File: src/rtl/hp1349a_bus_rx_if.sv
// HP1349A display-bus handshake plus the downstream FIFO write port.
// The master modport is the sending host and FIFO side; the slave modport is the receiver.
`timescale 1ns/1ps
interface hp1349a_bus_rx_if #(
  parameter int DATA_W = 15
);
  logic [DATA_W-1:0] DATA;
  logic              LDAV;
  logic              LRFD;
  logic              fifo_full;
  logic              fifo_write_en;
  logic [DATA_W:0]   fifo_write_data;

  modport master (
    output DATA, LDAV, fifo_full,
    input  LRFD, fifo_write_en, fifo_write_data
  );

  modport slave (
    input  DATA, LDAV, fifo_full,
    output LRFD, fifo_write_en, fifo_write_data
  );
endinterface

File: src/rtl/hp1349a_bus_rx.sv
// HP1349A bus receiver: LDAV/LRFD handshake with settle, release-timeout and hold phases.
// Each captured word is pushed to a FIFO, with an optional drop when the FIFO stays full.
`timescale 1ns/1ps
module hp1349a_bus_rx #(
  parameter int DATA_W       = 15,
  parameter int TMR_W        = 8,
  parameter int SETTLE_CYC   = 255,
  parameter int HOLD_CYC     = 255,
  parameter int LDAV_TO      = 255,
  parameter bit DROP_ON_FULL = 1'b0,
  parameter int FULL_TO      = 255
) (
  input  logic            clk,
  input  logic            rst,
  input  logic            en,
  hp1349a_bus_rx_if.slave bus,
  output logic            busy,
  output logic [15:0]     word_cnt,
  output logic [7:0]      to_cnt,
  output logic [7:0]      drop_cnt,
  output logic [2:0]      state
);

  typedef enum logic [2:0] {
    S_IDLE     = 3'd0,
    S_SETTLE   = 3'd1,
    S_WAIT_REL = 3'd2,
    S_HOLD     = 3'd3,
    S_CAPTURE  = 3'd4,
    S_PUSH     = 3'd5,
    S_DONE     = 3'd6
  } state_t;

  localparam logic [TMR_W-1:0] L_SETTLE  = TMR_W'(SETTLE_CYC);
  localparam logic [TMR_W-1:0] L_HOLD    = TMR_W'(HOLD_CYC);
  localparam logic [TMR_W-1:0] L_LDAV_TO = TMR_W'(LDAV_TO);
  localparam logic [TMR_W-1:0] L_FULL_TO = TMR_W'(FULL_TO);
  localparam logic [TMR_W-1:0] L_ONE     = TMR_W'(1);

  state_t            r_state;
  logic              r_ldav_m, r_ldav_s;
  logic              r_armed;
  logic              r_ack;
  logic              r_to_flag;
  logic              r_we;
  logic [DATA_W:0]   r_wdata;
  logic [TMR_W-1:0]  r_timer;
  logic [15:0]       r_word_cnt;
  logic [7:0]        r_to_cnt;
  logic [7:0]        r_drop_cnt;
  logic              w_timer_zero;

  assign w_timer_zero = (r_timer == '0);

  always_ff @(posedge clk or posedge rst) begin
    if (rst) begin
      r_state    <= S_IDLE;
      r_ldav_m   <= 1'b0;
      r_ldav_s   <= 1'b0;
      r_armed    <= 1'b0;
      r_ack      <= 1'b0;
      r_to_flag  <= 1'b0;
      r_we       <= 1'b0;
      r_wdata    <= '0;
      r_timer    <= '0;
      r_word_cnt <= '0;
      r_to_cnt   <= '0;
      r_drop_cnt <= '0;
    end else begin
      r_ldav_m <= bus.LDAV;
      r_ldav_s <= r_ldav_m;
      // NOTE: default-low here makes the write strobe a single-cycle pulse without a separate clear path.
      r_we     <= 1'b0;
      case (r_state)
        S_IDLE: begin
          if (!r_ldav_s) begin
            r_armed <= 1'b1;
          end else if (en && r_armed) begin
            r_ack   <= 1'b1;
            r_timer <= L_SETTLE;
            r_state <= S_SETTLE;
          end
        end
        S_SETTLE: begin
          if (w_timer_zero) begin
            r_timer <= L_LDAV_TO;
            r_state <= S_WAIT_REL;
          end else begin
            r_timer <= r_timer - L_ONE;
          end
        end
        S_WAIT_REL: begin
          if (!r_ldav_s) begin
            r_timer   <= L_HOLD;
            r_to_flag <= 1'b0;
            r_state   <= S_HOLD;
          end else if (w_timer_zero) begin
            r_timer   <= L_HOLD;
            r_to_flag <= 1'b1;
            r_to_cnt  <= (r_to_cnt == 8'hFF) ? r_to_cnt : r_to_cnt + 8'd1;
            r_state   <= S_HOLD;
          end else begin
            r_timer <= r_timer - L_ONE;
          end
        end
        S_HOLD: begin
          if (w_timer_zero) r_state <= S_CAPTURE;
          else              r_timer <= r_timer - L_ONE;
        end
        S_CAPTURE: begin
          // NOTE: DATA is deliberately unsynchronized; the hold phase guarantees it is stable here.
          r_wdata <= {r_to_flag, bus.DATA};
          r_ack   <= 1'b0;
          r_timer <= L_FULL_TO;
          r_state <= S_PUSH;
        end
        S_PUSH: begin
          if (!bus.fifo_full) begin
            r_we       <= 1'b1;
            r_word_cnt <= r_word_cnt + 16'd1;
            r_state    <= S_DONE;
          end else if (DROP_ON_FULL) begin
            if (w_timer_zero) begin
              r_drop_cnt <= (r_drop_cnt == 8'hFF) ? r_drop_cnt : r_drop_cnt + 8'd1;
              r_state    <= S_DONE;
            end else begin
              r_timer <= r_timer - L_ONE;
            end
          end
        end
        S_DONE: begin
          // A stuck-high LDAV must be seen low in IDLE before the next transfer may start.
          r_armed <= 1'b0;
          r_state <= S_IDLE;
        end
        default: r_state <= S_IDLE;
      endcase
    end
  end

  assign bus.LRFD            = ~r_ack;
  assign bus.fifo_write_en   = r_we;
  assign bus.fifo_write_data = r_wdata;
  assign busy                = (r_state != S_IDLE);
  assign word_cnt            = r_word_cnt;
  assign to_cnt              = r_to_cnt;
  assign drop_cnt            = r_drop_cnt;
  assign state               = r_state;

endmodule

File: src/flat_wrapper.sv
// flat-port wrapper written by rule: the top's interface ports become plain ports
module hp1349a_bus_rx_flat 
#(
  parameter int DATA_W       = 15,
  parameter int TMR_W        = 8,
  parameter int SETTLE_CYC   = 255,
  parameter int HOLD_CYC     = 255,
  parameter int LDAV_TO      = 255,
  parameter bit DROP_ON_FULL = 1'b0,
  parameter int FULL_TO      = 255
)
  (clk, rst, en, busy, word_cnt, to_cnt, drop_cnt, state, bus_DATA, bus_LDAV, bus_fifo_full, bus_LRFD, bus_fifo_write_en, bus_fifo_write_data);
  hp1349a_bus_rx_if #(.DATA_W(DATA_W)) bus_i ();
  input  logic clk;
  input  logic rst;
  input  logic en;
  output logic busy;
  output logic [15:0] word_cnt;
  output logic [7:0] to_cnt;
  output logic [7:0] drop_cnt;
  output logic [2:0] state;
  input wire logic [$bits(bus_i.DATA)-1:0] bus_DATA;
  input wire logic [$bits(bus_i.LDAV)-1:0] bus_LDAV;
  input wire logic [$bits(bus_i.fifo_full)-1:0] bus_fifo_full;
  output wire logic [$bits(bus_i.LRFD)-1:0] bus_LRFD;
  output wire logic [$bits(bus_i.fifo_write_en)-1:0] bus_fifo_write_en;
  output wire logic [$bits(bus_i.fifo_write_data)-1:0] bus_fifo_write_data;
  assign bus_i.DATA = bus_DATA;
  assign bus_i.LDAV = bus_LDAV;
  assign bus_i.fifo_full = bus_fifo_full;
  assign bus_LRFD = bus_i.LRFD;
  assign bus_fifo_write_en = bus_i.fifo_write_en;
  assign bus_fifo_write_data = bus_i.fifo_write_data;
  hp1349a_bus_rx #(.DATA_W(DATA_W), .TMR_W(TMR_W), .SETTLE_CYC(SETTLE_CYC), .HOLD_CYC(HOLD_CYC), .LDAV_TO(LDAV_TO), .DROP_ON_FULL(DROP_ON_FULL), .FULL_TO(FULL_TO)) u_core (.clk(clk), .rst(rst), .en(en), .bus(bus_i), .busy(busy), .word_cnt(word_cnt), .to_cnt(to_cnt), .drop_cnt(drop_cnt), .state(state));
endmodule
File: config.mk
export PLATFORM = ihp-sg13g2
export DESIGN_NAME = hp1349a_bus_rx_flat
export DESIGN_NICKNAME = d
export VERILOG_FILES = /design/src/rtl/hp1349a_bus_rx_if.sv /design/src/rtl/hp1349a_bus_rx.sv /design/src/flat_wrapper.sv
export SDC_FILE = /design/constraint.sdc
export NUM_CORES = 1
export LEC_CHECK = 0
export ABC_AREA = 1
export BUFFER_PORTS_ARGS = -buffer_cell sg13g2_buf_2
export CAP_MARGIN = 20
export CORE_MARGIN = 30
export CORE_UTILIZATION = 38
export DETAILED_ROUTE_END_ITERATION = 10
export SLEW_MARGIN = 5
export SYNTH_ARGS = -nofsm -noshare
export SYNTH_HDL_FRONTEND = slang
export SYNTH_SLANG_ARGS = --single-unit
export TNS_END_PERCENT = 1
File: constraint.sdc
create_clock -name clk -period 3.6 [get_ports clk]
set_input_delay 0.72 -clock clk [delete_from_list [all_inputs] [get_ports clk]]
set_output_delay 0.72 -clock clk [all_outputs]
set_load 0.05 [all_outputs]
==> flow_summary.json, run 1 <==
{
  "p_clk_share_pct": 30.8,
  "synthCells": 247,
  "skew_ns": 0.004621,
  "relSlewSlack_pct": 89.60,
  "grt_pass1_vias": 2030,
  "drive_gt1_share_pct": 27.03,
  "p_comb_share_pct": 13.8,
  "setup_ws_ns": 1.883,
  "yosys_warnings": 1,
  "ir_drop_mv": 2.427,
  "drt-vias-per-instance": 5.477,
  "routed_wl_um": 9048,
  "crit_required_ns": 2.88,
  "r2r_slack_ns": 2.06,
  "grt_pass1_wl_um": 13690,
  "grt-ovfl-total": 0,
  "n_antenna_cell": 0,
  "swShare_pct": 21.38,
  "period_needed_ns": 1.717,
  "cts.sinks": 57,
  "power.share.sequential_pct": 55.4,
  "clk_latency_ns": 0.33,
  "firstDrtPassIters": 4,
  "syn_area_um2": 4643,
  "whs_path_depth": 0,
  "period_share_pct": 47.68,
  "cpMaxStageDelayCell": "dfrbpq_1",
  "setup_viol": 0,
  "path_cells": "nor2_1 -> nand2_1 -> buf_2",
  "ys_seq_elements": 57,
  "num_rows": 29,
  "fmax_mhz": 582.6,
  "worst-path-stages": 3,
  "place_ws_ns": 1.855,
  "worstMarginPinSlew_ns": 0.2608,
  "worstHoldPathType": "reg2reg",
  "status": "complete, but fails checks",
  "clockRootBuffer": "buf_4",
  "endpoint_kind": "primary output",
  "setup.worst_path.start_class": "flop",
  "p_leak_nw": 427.9,
  "die_w_um": 170.5,
  "antenna_found_initial": 0,
  "vias": 1884,
  "ant_nets": 0,
  "ys_seq_area_share_pct": 60.14,
  "grt_max_degree": 17,
  "dieHeight_um": 170.5,
  "cp_num_buf_inv": 1,
  "crit_path_max_fanout": 6,
  "synth_cell_type_count": 29,
  "multiInputGateArea_um2": 1580,
  "drv_fanout": 1,
  "crit_type": "reg2out",
  "dp_hpwl_um": 7258,
  "cts_setup_buffers": 0,
  "dpl-instance-area_um2": 5267,
  "rsz0062_at_grt": "false",
  "design_area_um2": 5697,
  "crit_end": "busy",
  "clkTransAtPathRegs_ns": 0.03,
  "cts_tree": "done",
  "reg2reg_from": "u_core.r_timer[0]",
  "design.core.area_um2": 12050,
  "cts_made_buffers": 17,
  "syn_to_final_growth_pct": 22.70,
  "max_stage_delay_ns": 0.24,
  "start_util_pct": 38.53,
  "slew_violations": 0,
  "internal_power_mw": 1.334,
  "arrival_ns": 1.00,
  "wl_per_cell_um": 26.30,
  "ios": 74,
  "syn_area_per_cell_um2": 18.80,
  "dieArea_um2": 29080,
  "utilization_pct": 47.28,
  "crit_start": "u_core.state[1]",
  "rr_endpoint": "u_core.r_timer[5]",
  "drc": 0,
  "clock_tree.buffer_depth": 2,
  "cellPowerDensity_nw_per_um2": 298.0,
  "finalSetupTns_ns": 0,
  "nNetsFinal": 359,
  "regArea_um2": 2792,
  "port_buffers": 65,
  "max_cap_viol_count": 0,
  "hold_viol_final": 0,
  "postCtsResizedCells": 0,
  "violations": "fanout limit",
  "drtIter0Drc": 73,
  "cts_hold_buf": 0,
  "taps": 0,
  "p_sw_mw": 0.3629,
  "nFillCells": 714,
  "grt_usage_pct": 4.397,
  "path_delay_family": "simple AND/OR/NAND/NOR gates",
  "reg2regPathDepth": 10,
  "gp_congestion": 0.5051,
  "cts_htree_levels": 4
}
==> cells by family (layout without fill, tap and decap cells) <==
family          Yosys count  in the layout  synth area share, %
other cells               1              8               0.1563
flops                    57             57                60.14
compound gates           32             32                6.484
simple gates             84             84                15.75
mux                      15             15                5.862
xor+xnor                 19             19                5.940
buf+inv                  39            129                5.666
==> flip-flops by register name (all words and copies together), names as in the netlist, 3 cells and up <==
signal                      count
u_core.bus.fifo_write_data     16
u_core.r_timer                  8
u_core.state                    3
u_core.to_cnt                   8
u_core.word_cnt                16
==> how the worst min path moves through the flow <==
stage,endpoint,slack [ns],from
floorplan,u_core.r_ldav_s,0.18,u_core.r_ldav_m
global placement,u_core.r_ldav_s,0.19,u_core.r_ldav_m
detailed placement,u_core.r_ldav_s,0.19,u_core.r_ldav_m
CTS,u_core.r_ldav_s,0.20,u_core.r_ldav_m
global route,u_core.r_ldav_s,0.20,u_core.r_ldav_m
finish,u_core.r_ldav_s,0.20,u_core.r_ldav_m
==> cell usage after synthesis <==
library cell  count  area share, %
a21o_1            1           0.27
a21oi_1           9            1.8
a22oi_1           4           0.93
and2_1            2           0.39
and3_1            3           0.82
buf_1            10            1.6
buf_4             1           0.31
buf_8             1           0.51
dfrbpq_1         57             60
inv_1            26            3.0
inv_4             1           0.23
mux2_1           15            5.9
nand2_1          30            4.7
nand2_2           2           0.47
nand2b_1          4           0.78
nand2b_2          1           0.31
nand3_1           7            1.4
nand3b_1          1           0.27
nand4_1           3           0.70
nor2_1           14            2.2
nor2_2            5            1.2
nor2b_1           3           0.59
nor2b_2           1           0.27
nor3_1            7            1.4
nor3_2            1           0.35
o21ai_1          18            3.5
tielo             1           0.16
xnor2_1          15            4.7
xor2_1            4            1.3
==> cells in the final DEF (no fill, tap or decap) <==
| cell type | count |
|---|---|
| tielo | 8 |
| a21oi_1 | 9 |
| buf_2 | 65 |
| nor2_1 | 14 |
| xor2_1 | 4 |
| nor3_2 | 1 |
| a21o_1 | 1 |
| buf_8 | 16 |
| nand3b_1 | 1 |
| buf_4 | 1 |
| and2_1 | 2 |
| a22oi_1 | 4 |
| inv_4 | 1 |
| nand2_2 | 2 |
| nor2b_1 | 3 |
| buf_1 | 13 |
| nor2b_2 | 1 |
| nor3_1 | 7 |
| xnor2_1 | 15 |
| nand2_1 | 30 |
| inv_1 | 33 |
| nand2b_2 | 1 |
| dfrbpq_1 | 57 |
| nor2_2 | 5 |
| o21ai_1 | 18 |
| and3_1 | 3 |
| nand2b_1 | 4 |
| nand4_1 | 3 |
| nand3_1 | 7 |
| mux2_1 | 15 |
==> metrics by stage <==
| step | hold slack, ns | cells | power, mW |
|---|---|---|---|
| 2_1_floorplan | 0.1836 | 254 | 1.128 |
| 3_3_place_gp | 0.1890 | 320 | 1.177 |
| 3_5_place_dp | 0.1889 | 320 | 1.185 |
| 4_1_cts | 0.1978 | 344 | 1.712 |
| 5_1_grt | 0.1980 | 344 | 1.769 |
| 6_report | 0.1966 | 344 | 1.698 |
==> power groups by stage <==
stage / combinational, mW / clock [mW] / sequential [mW]
2_1_floorplan: 0.162 / 0 / 0.966
3_3_place_gp: 0.230 / 0 / 0.947
3_5_place_dp: 0.237 / 0 / 0.949
4_1_cts: 0.238 / 0.533 / 0.941
5_1_grt: 0.263 / 0.562 / 0.945
6_report: 0.234 / 0.522 / 0.941
==> final cells by class <==
class | count | share of cell area [%]
tie cells | 8 | 1.019
clock buffers | 17 | 6.879
inverters | 27 | 2.675
flip-flops and latches | 57 | 49.01
multi-input cells | 150 | 27.74
repair buffers | 78 | 12.01
clock inverters | 7 | 0.6688
==> per-layer routing <==
layer | up-vias | GRT usage, % | wire length, µm
Metal5 | - | 0 | 0
Metal4 | 0 | 0 | 77
Metal2 | 839 | 11.01 | 5073
Metal1 | 1025 | - | -
Metal3 | 20 | 7.007 | 3898
Power figures use the tool's default switching activity.
==> run 2: changes to the inputs <==
Settings changed: ABC_AREA 1 to 0.
Clock period 3.6 ns to 1.8 ns, I/O delays scaled along.
==> run 2 against run 1 <==
The run still ends with fanout limit unresolved. Count of clock-buffer cells in the layout is the same. Critical path depth is the same. Utilization grew 0.40 points. Critical path type unchanged.
==> flow_summary.json, run 2 <==
{
  "status": "complete, but fails checks",
  "violations": "fanout limit",
  "hold_viol_final": 0,
  "syn_to_final_growth_pct": 21.52,
  "drive_gt1_share_pct": 25.22,
  "grt_usage_pct": 4.391,
  "path_delay_family": "buffers and inverters",
  "setup.worst_path.start_class": "flop",
  "rsz0062_at_grt": "false",
  "finalSetupTns_ns": 0,
  "reg2reg_from": "u_core.r_timer[0]",
  "cts_setup_buffers": 0,
  "slew_violations": 0,
  "clock_tree.buffer_depth": 2,
  "drtIter0Drc": 69,
  "n_antenna_cell": 0,
  "synth_commonest_cells": "57 x dfrbpq_1, 21 x mux2_1, 18 x xnor2_1",
  "grt_max_degree": 17,
  "grt_pass1_vias": 2104,
  "vias": 1954,
  "p_total_mw": 2.842,
  "cpMaxStageDelayCell": "dfrbpq_1",
  "worst-path-stages": 3,
  "cts_made_buffers": 17,
  "wl_per_cell_um": 27.44,
  "rr_endpoint": "u_core.to_cnt[6]",
  "yosys_warnings": 1,
  "ys_seq_area_share_pct": 57.79,
  "ys.flop_type": "dfrbpq_1",
  "hold_slack_ns": 0.1219,
  "cts_tree": "done",
  "cp_num_buf_inv": 2,
  "start_util_pct": 39.24,
  "dp_hpwl_um": 7440,
  "yosysMostFrequentCell": "dfrbpq_1",
  "drt-vias-per-instance": 5.730,
  "clkTransAtPathRegs_ns": 0.03,
  "taps": 0,
  "antenna_found_initial": 0,
  "max_cap_viol_count": 0,
  "die_w_um": 172.8,
  "crit_path_max_fanout": 8,
  "setup_ws_ns": 0.4273,
  "place_ws_ns": 0.4597,
  "crit_type": "reg2out",
  "fmax_mhz": 728.5,
  "max_stage_delay_ns": 0.21,
  "setup_viol": 0,
  "metal2_length_um": 4623,
  "ios": 74,
  "gp_congestion": 0.5473,
  "nFillCells": 696,
  "wl_metal3_um": 4696,
  "dieArea_um2": 29850,
  "clockRootBuffer": "buf_4",
  "metal3_usage_pct": 7.742,
  "dpl-instance-area_um2": 5441,
  "nNetsFinal": 356,
  "ant_nets": 0,
  "reg2regPathDepth": 4,
  "gr-usage-metal2_pct": 10.05,
  "yosys.area.top_type": "dfrbpq_1",
  "dieHeight_um": 172.8,
  "crit_start": "u_core.state[2]",
  "cts_htree_levels": 4,
  "mostFrequentLayoutCell": "buf_2",
  "syn_area_um2": 4832,
  "path_cells": "buf_1 -> or3_1 -> buf_2",
  "cts.sinks": 57,
  "skew_ns": 0.003608,
  "layout_common_cells": "66 x buf_2, 57 x dfrbpq_1, 21 x mux2_1, 21 x inv_1, 18 x xnor2_1",
  "crit_required_ns": 1.44,
  "cts_hold_buf": 0,
  "routed_wl_um": 9356,
  "synth_cell_type_count": 31,
  "firstDrtPassIters": 4,
  "ys_seq_elements": 57,
  "postCtsResizedCells": 0,
  "port_buffers": 65,
  "top_usage_layer": "Metal2",
  "synthCells": 244,
  "crit_end": "busy",
  "grt_pass1_wl_um": 14190,
  "clk_latency_ns": 0.33,
  "period_share_pct": 76.26,
  "arrival_ns": 1.01,
  "period_needed_ns": 1.373,
  "design.core.area_um2": 12310,
  "r2r_slack_ns": 0.58,
  "worstMarginPinSlew_ns": 0.3818,
  "design_area_um2": 5871,
  "drv_fanout": 1,
  "endpoint_kind": "primary output",
  "synth_top_area_share_pct": 57.79,
  "grt-ovfl-total": 0,
  "p_leak_nw": 442.1,
  "use_metal4_pct": 0,
  "worstHoldPathType": "in2reg",
  "synthTopCellsByArea": "dfrbpq_1 58%, mux2_1 7.9%, xnor2_1 5.4%",
  "syn_area_per_cell_um2": 19.80,
  "cellPowerDensity_nw_per_um2": 484.0,
  "num_rows": 29,
  "ir_drop_mv": 5.496,
  "wl_metal4_um": 36,
  "relSlewSlack_pct": 84.77,
  "drc": 0
}
-- run 2: kinds of logic after synthesis --
logic type | after synthesis | synth area share (%)
buffers and inverters | 31 | 4.957
AOI/OAI and AO/OA | 33 | 7.097
and+or+nand+nor | 80 | 15.81
muxes | 21 | 7.886
other | 1 | 0.1502
DFF | 57 | 57.79
xor gates and xnor gates | 21 | 6.309
-- run 2: worst min-delay path by stage --
stage	from	endpoint	slack, ns	cells after the start
final	bus_LDAV	u_core.r_ldav_m	0.12	1
after global routing	bus_LDAV	u_core.r_ldav_m	0.09	1
after CTS	bus_LDAV	u_core.r_ldav_m	0.11	1
after detailed placement	u_core.r_ldav_m	u_core.r_ldav_s	0.19	0
after global placement	u_core.r_ldav_m	u_core.r_ldav_s	0.18	0
after floorplan	u_core.r_ldav_m	u_core.r_ldav_s	0.18	0
-- run 2: final cells by class --
class,count,area (µm²),share of cell area (%)
clock buffers,17,391.9,6.675
clock inverters,7,38.10,0.6489
inverters,14,76.20,1.298
multi-input cells,155,1793,30.53
flip-flops and latches,57,2792,47.56
tie cells,8,58.06,0.9889
repair buffers,83,722.1,12.30
-- run 2: per-stage QoR --
step / utilization, % / std cells
floorplan: - / 251
global placement: 44.19 / 317
detailed placement: 44.19 / 317
CTS: 47.69 / 341
global route: 47.69 / 341
finish: 47.69 / 341
-- run 2: power breakdown --
part / switching (mW) / internal [mW] / total, mW
registers: 0.00577 / 1.69 / 1.70
logic: 0.0733 / 0.0298 / 0.103
clock network: 0.363 / 0.679 / 1.04
total: 0.442 / 2.40 / 2.84
-- run 2: layer usage --
metal,vias to the layer above,share of wire (%)
Metal3,12,50
Metal2,870,49
Metal4,0,0.38
Metal5,-,0
Metal1,1072,-
==> run 3: changes to the inputs <==
Clock period 1.8 ns to 1.1 ns, I/O delays scaled along.
==> run 3 against run 2 <==
The run ends with fanout limit, setup timing unresolved. Critical endpoint unchanged. Non-clock buffer count rose by 34. Critical path depth unchanged. First-iteration DRC count grew 59%. Register-to-register slack lost 0.54 ns. Sequential share of layout area decreased by 3.2 points. Wire length up 5.4%. Combinational power rose by 76%. Setup slack got worse by 0.44 ns. Sequential cell count stayed put. Clock power increased by 64%. Largest cell class unchanged. Count of clock-buffer cells in the layout unchanged.
==> flow_summary.json, run 3 (synthesis gave the netlist of run 2 again) <==
{
  "arrival_ns": 0.89,
  "crit_path_max_fanout": 6,
  "crit_end": "busy",
  "gp_congestion": 0.5470,
  "worstHoldPathType": "in2reg",
  "p_comb_share_pct": 3.9,
  "dieHeight_um": 172.8,
  "grt_pass1_wl_um": 14740,
  "endpoint_kind": "primary output",
  "violations": "fanout limit, setup timing",
  "layout_common_cells": "70 x buf_2, 54 x dfrbpq_1, 35 x buf_1",
  "clkTransAtPathRegs_ns": 0.03,
  "drive_gt1_share_pct": 29.07,
  "crit_start": "u_core.state[1]",
  "skew_ns": 0.005548,
  "n_antenna_cell": 0,
  "reg2regPathDepth": 6,
  "firstDrtPassIters": 4,
  "relSlewSlack_pct": 90.70,
  "num_rows": 29,
  "design.core.area_um2": 12310,
  "start_util_pct": 39.24,
  "cts_made_buffers": 17,
  "period_share_pct": 101.1,
  "p_clk_share_pct": 36.6,
  "power.share.sequential_pct": 59.5,
  "max_cap_viol_count": 0,
  "worstMarginPinSlew_ns": 0.2332,
  "dieArea_um2": 29850,
  "routed_wl_um": 9862,
  "grt-ovfl-total": 0,
  "min_from": "bus_DATA[14]",
  "drv_fanout": 1,
  "swShare_pct": 15.61,
  "design_area_um2": 6301,
  "clock_tree.buffer_depth": 2,
  "dpl-instance-area_um2": 5674,
  "setup.worst_path.start_class": "flop",
  "nNetsFinal": 390,
  "utilization_pct": 51.18,
  "vias": 2097,
  "cts_htree_levels": 4,
  "p_leak_nw": 415.7,
  "drc": 0,
  "wl_per_cell_um": 26.30,
  "clk_latency_ns": 0.33,
  "r2r_slack_ns": 0.04,
  "rsz0062_at_grt": "true",
  "fmax_mhz": 898.8,
  "grt_max_degree": 17,
  "p_sw_mw": 0.7286,
  "hold_slack_ns": 0.08545,
  "drtIter0Drc": 110,
  "crit_type": "reg2out",
  "die_w_um": 172.8,
  "cts_tree": "done",
  "slew_violations": 0,
  "clockRootBuffer": "buf_4",
  "finalSetupTns_ns": -0.01264,
  "p_total_mw": 4.666,
  "drt-vias-per-instance": 5.592,
  "regArea_um2": 2798,
  "period_needed_ns": 1.113,
  "grt_usage_pct": 4.593,
  "ir_drop_mv": 17.20,
  "internal_power_mw": 3.937,
  "ios": 74,
  "rr_endpoint": "u_core.to_cnt[1]",
  "cts.sinks": 57,
  "ant_nets": 0,
  "cellPowerDensity_nw_per_um2": 740.5,
  "mostFrequentLayoutCell": "buf_2",
  "port_buffers": 65,
  "reg2reg_from": "u_core.state[0]",
  "taps": 0,
  "grt_pass1_vias": 2203,
  "antenna_found_initial": 0,
  "setup_viol": 1,
  "setup_ws_ns": -0.01264,
  "nFillCells": 702,
  "syn_to_final_growth_pct": 30.42,
  "status": "complete, but fails checks",
  "multiInputGateArea_um2": 1809,
  "crit_required_ns": 0.88,
  "hold_viol_final": 0,
  "dp_hpwl_um": 7767
}
run 3: worst min-delay path by stage:
stage                                          end  slack, ns  cells past startpoint
finish              u_core.bus.fifo_write_data[14]       0.09                      2
CTS                 u_core.bus.fifo_write_data[14]       0.08                      2
global route         u_core.bus.fifo_write_data[1]       0.06                      2
floorplan                          u_core.r_ldav_s       0.18                      0
global placement                   u_core.r_ldav_s       0.18                      0
detailed placement                 u_core.r_ldav_s       0.19                      0
run 3: power groups by stage:
stage / sequential, mW / clock, mW / combinational (mW)
6_report: 2.78 / 1.71 / 0.181
3_3_place_gp: 2.80 / 0 / 0.179
4_1_cts: 2.78 / 1.74 / 0.183
3_5_place_dp: 2.80 / 0 / 0.179
2_1_floorplan: 2.84 / 0 / 0.0662
5_1_grt: 2.78 / 1.83 / 0.193
run 3: worst max-delay path, cell delays in order (launching register included):
cell      delay (ns)
dfrbpq_2        0.19
buf_8           0.08
or3_1           0.18
buf_8           0.11
run 3: layer usage:
layer / GRT usage (%) / routed length (µm) / vias up
Metal5: 0 / 0 / -
Metal4: 0 / 57 / 0
Metal3: 7.694 / 4743 / 16
Metal2: 11.04 / 5062 / 939
Metal1: - / - / 1142
run 3: through the flow:
stage,setup slack [ns],instances
final,-0.01264,375
after global routing,-0.07493,375
after CTS,-0.04038,369
after detailed placement,-0.04479,341
after global placement,-0.02770,341
after floorplan,-0.1712,251
run 3: what timing repair did:
action                     in CTS  in global routing
setup endpoints to repair       2                 37
hold buffers                    1                  0
hold endpoints to repair        1                  0
gates resized for setup        13                  9
setup buffers                   4                  6
pin swaps                       1                  7
run 3: final cells by class:
class	count	area share, %
clock buffers	17	6.219
clock inverters	7	0.6047
inverters	14	1.238
multi-input cells	155	28.71
flip-flops and latches	57	44.40
tie cells	8	0.9214
repair buffers	117	17.91
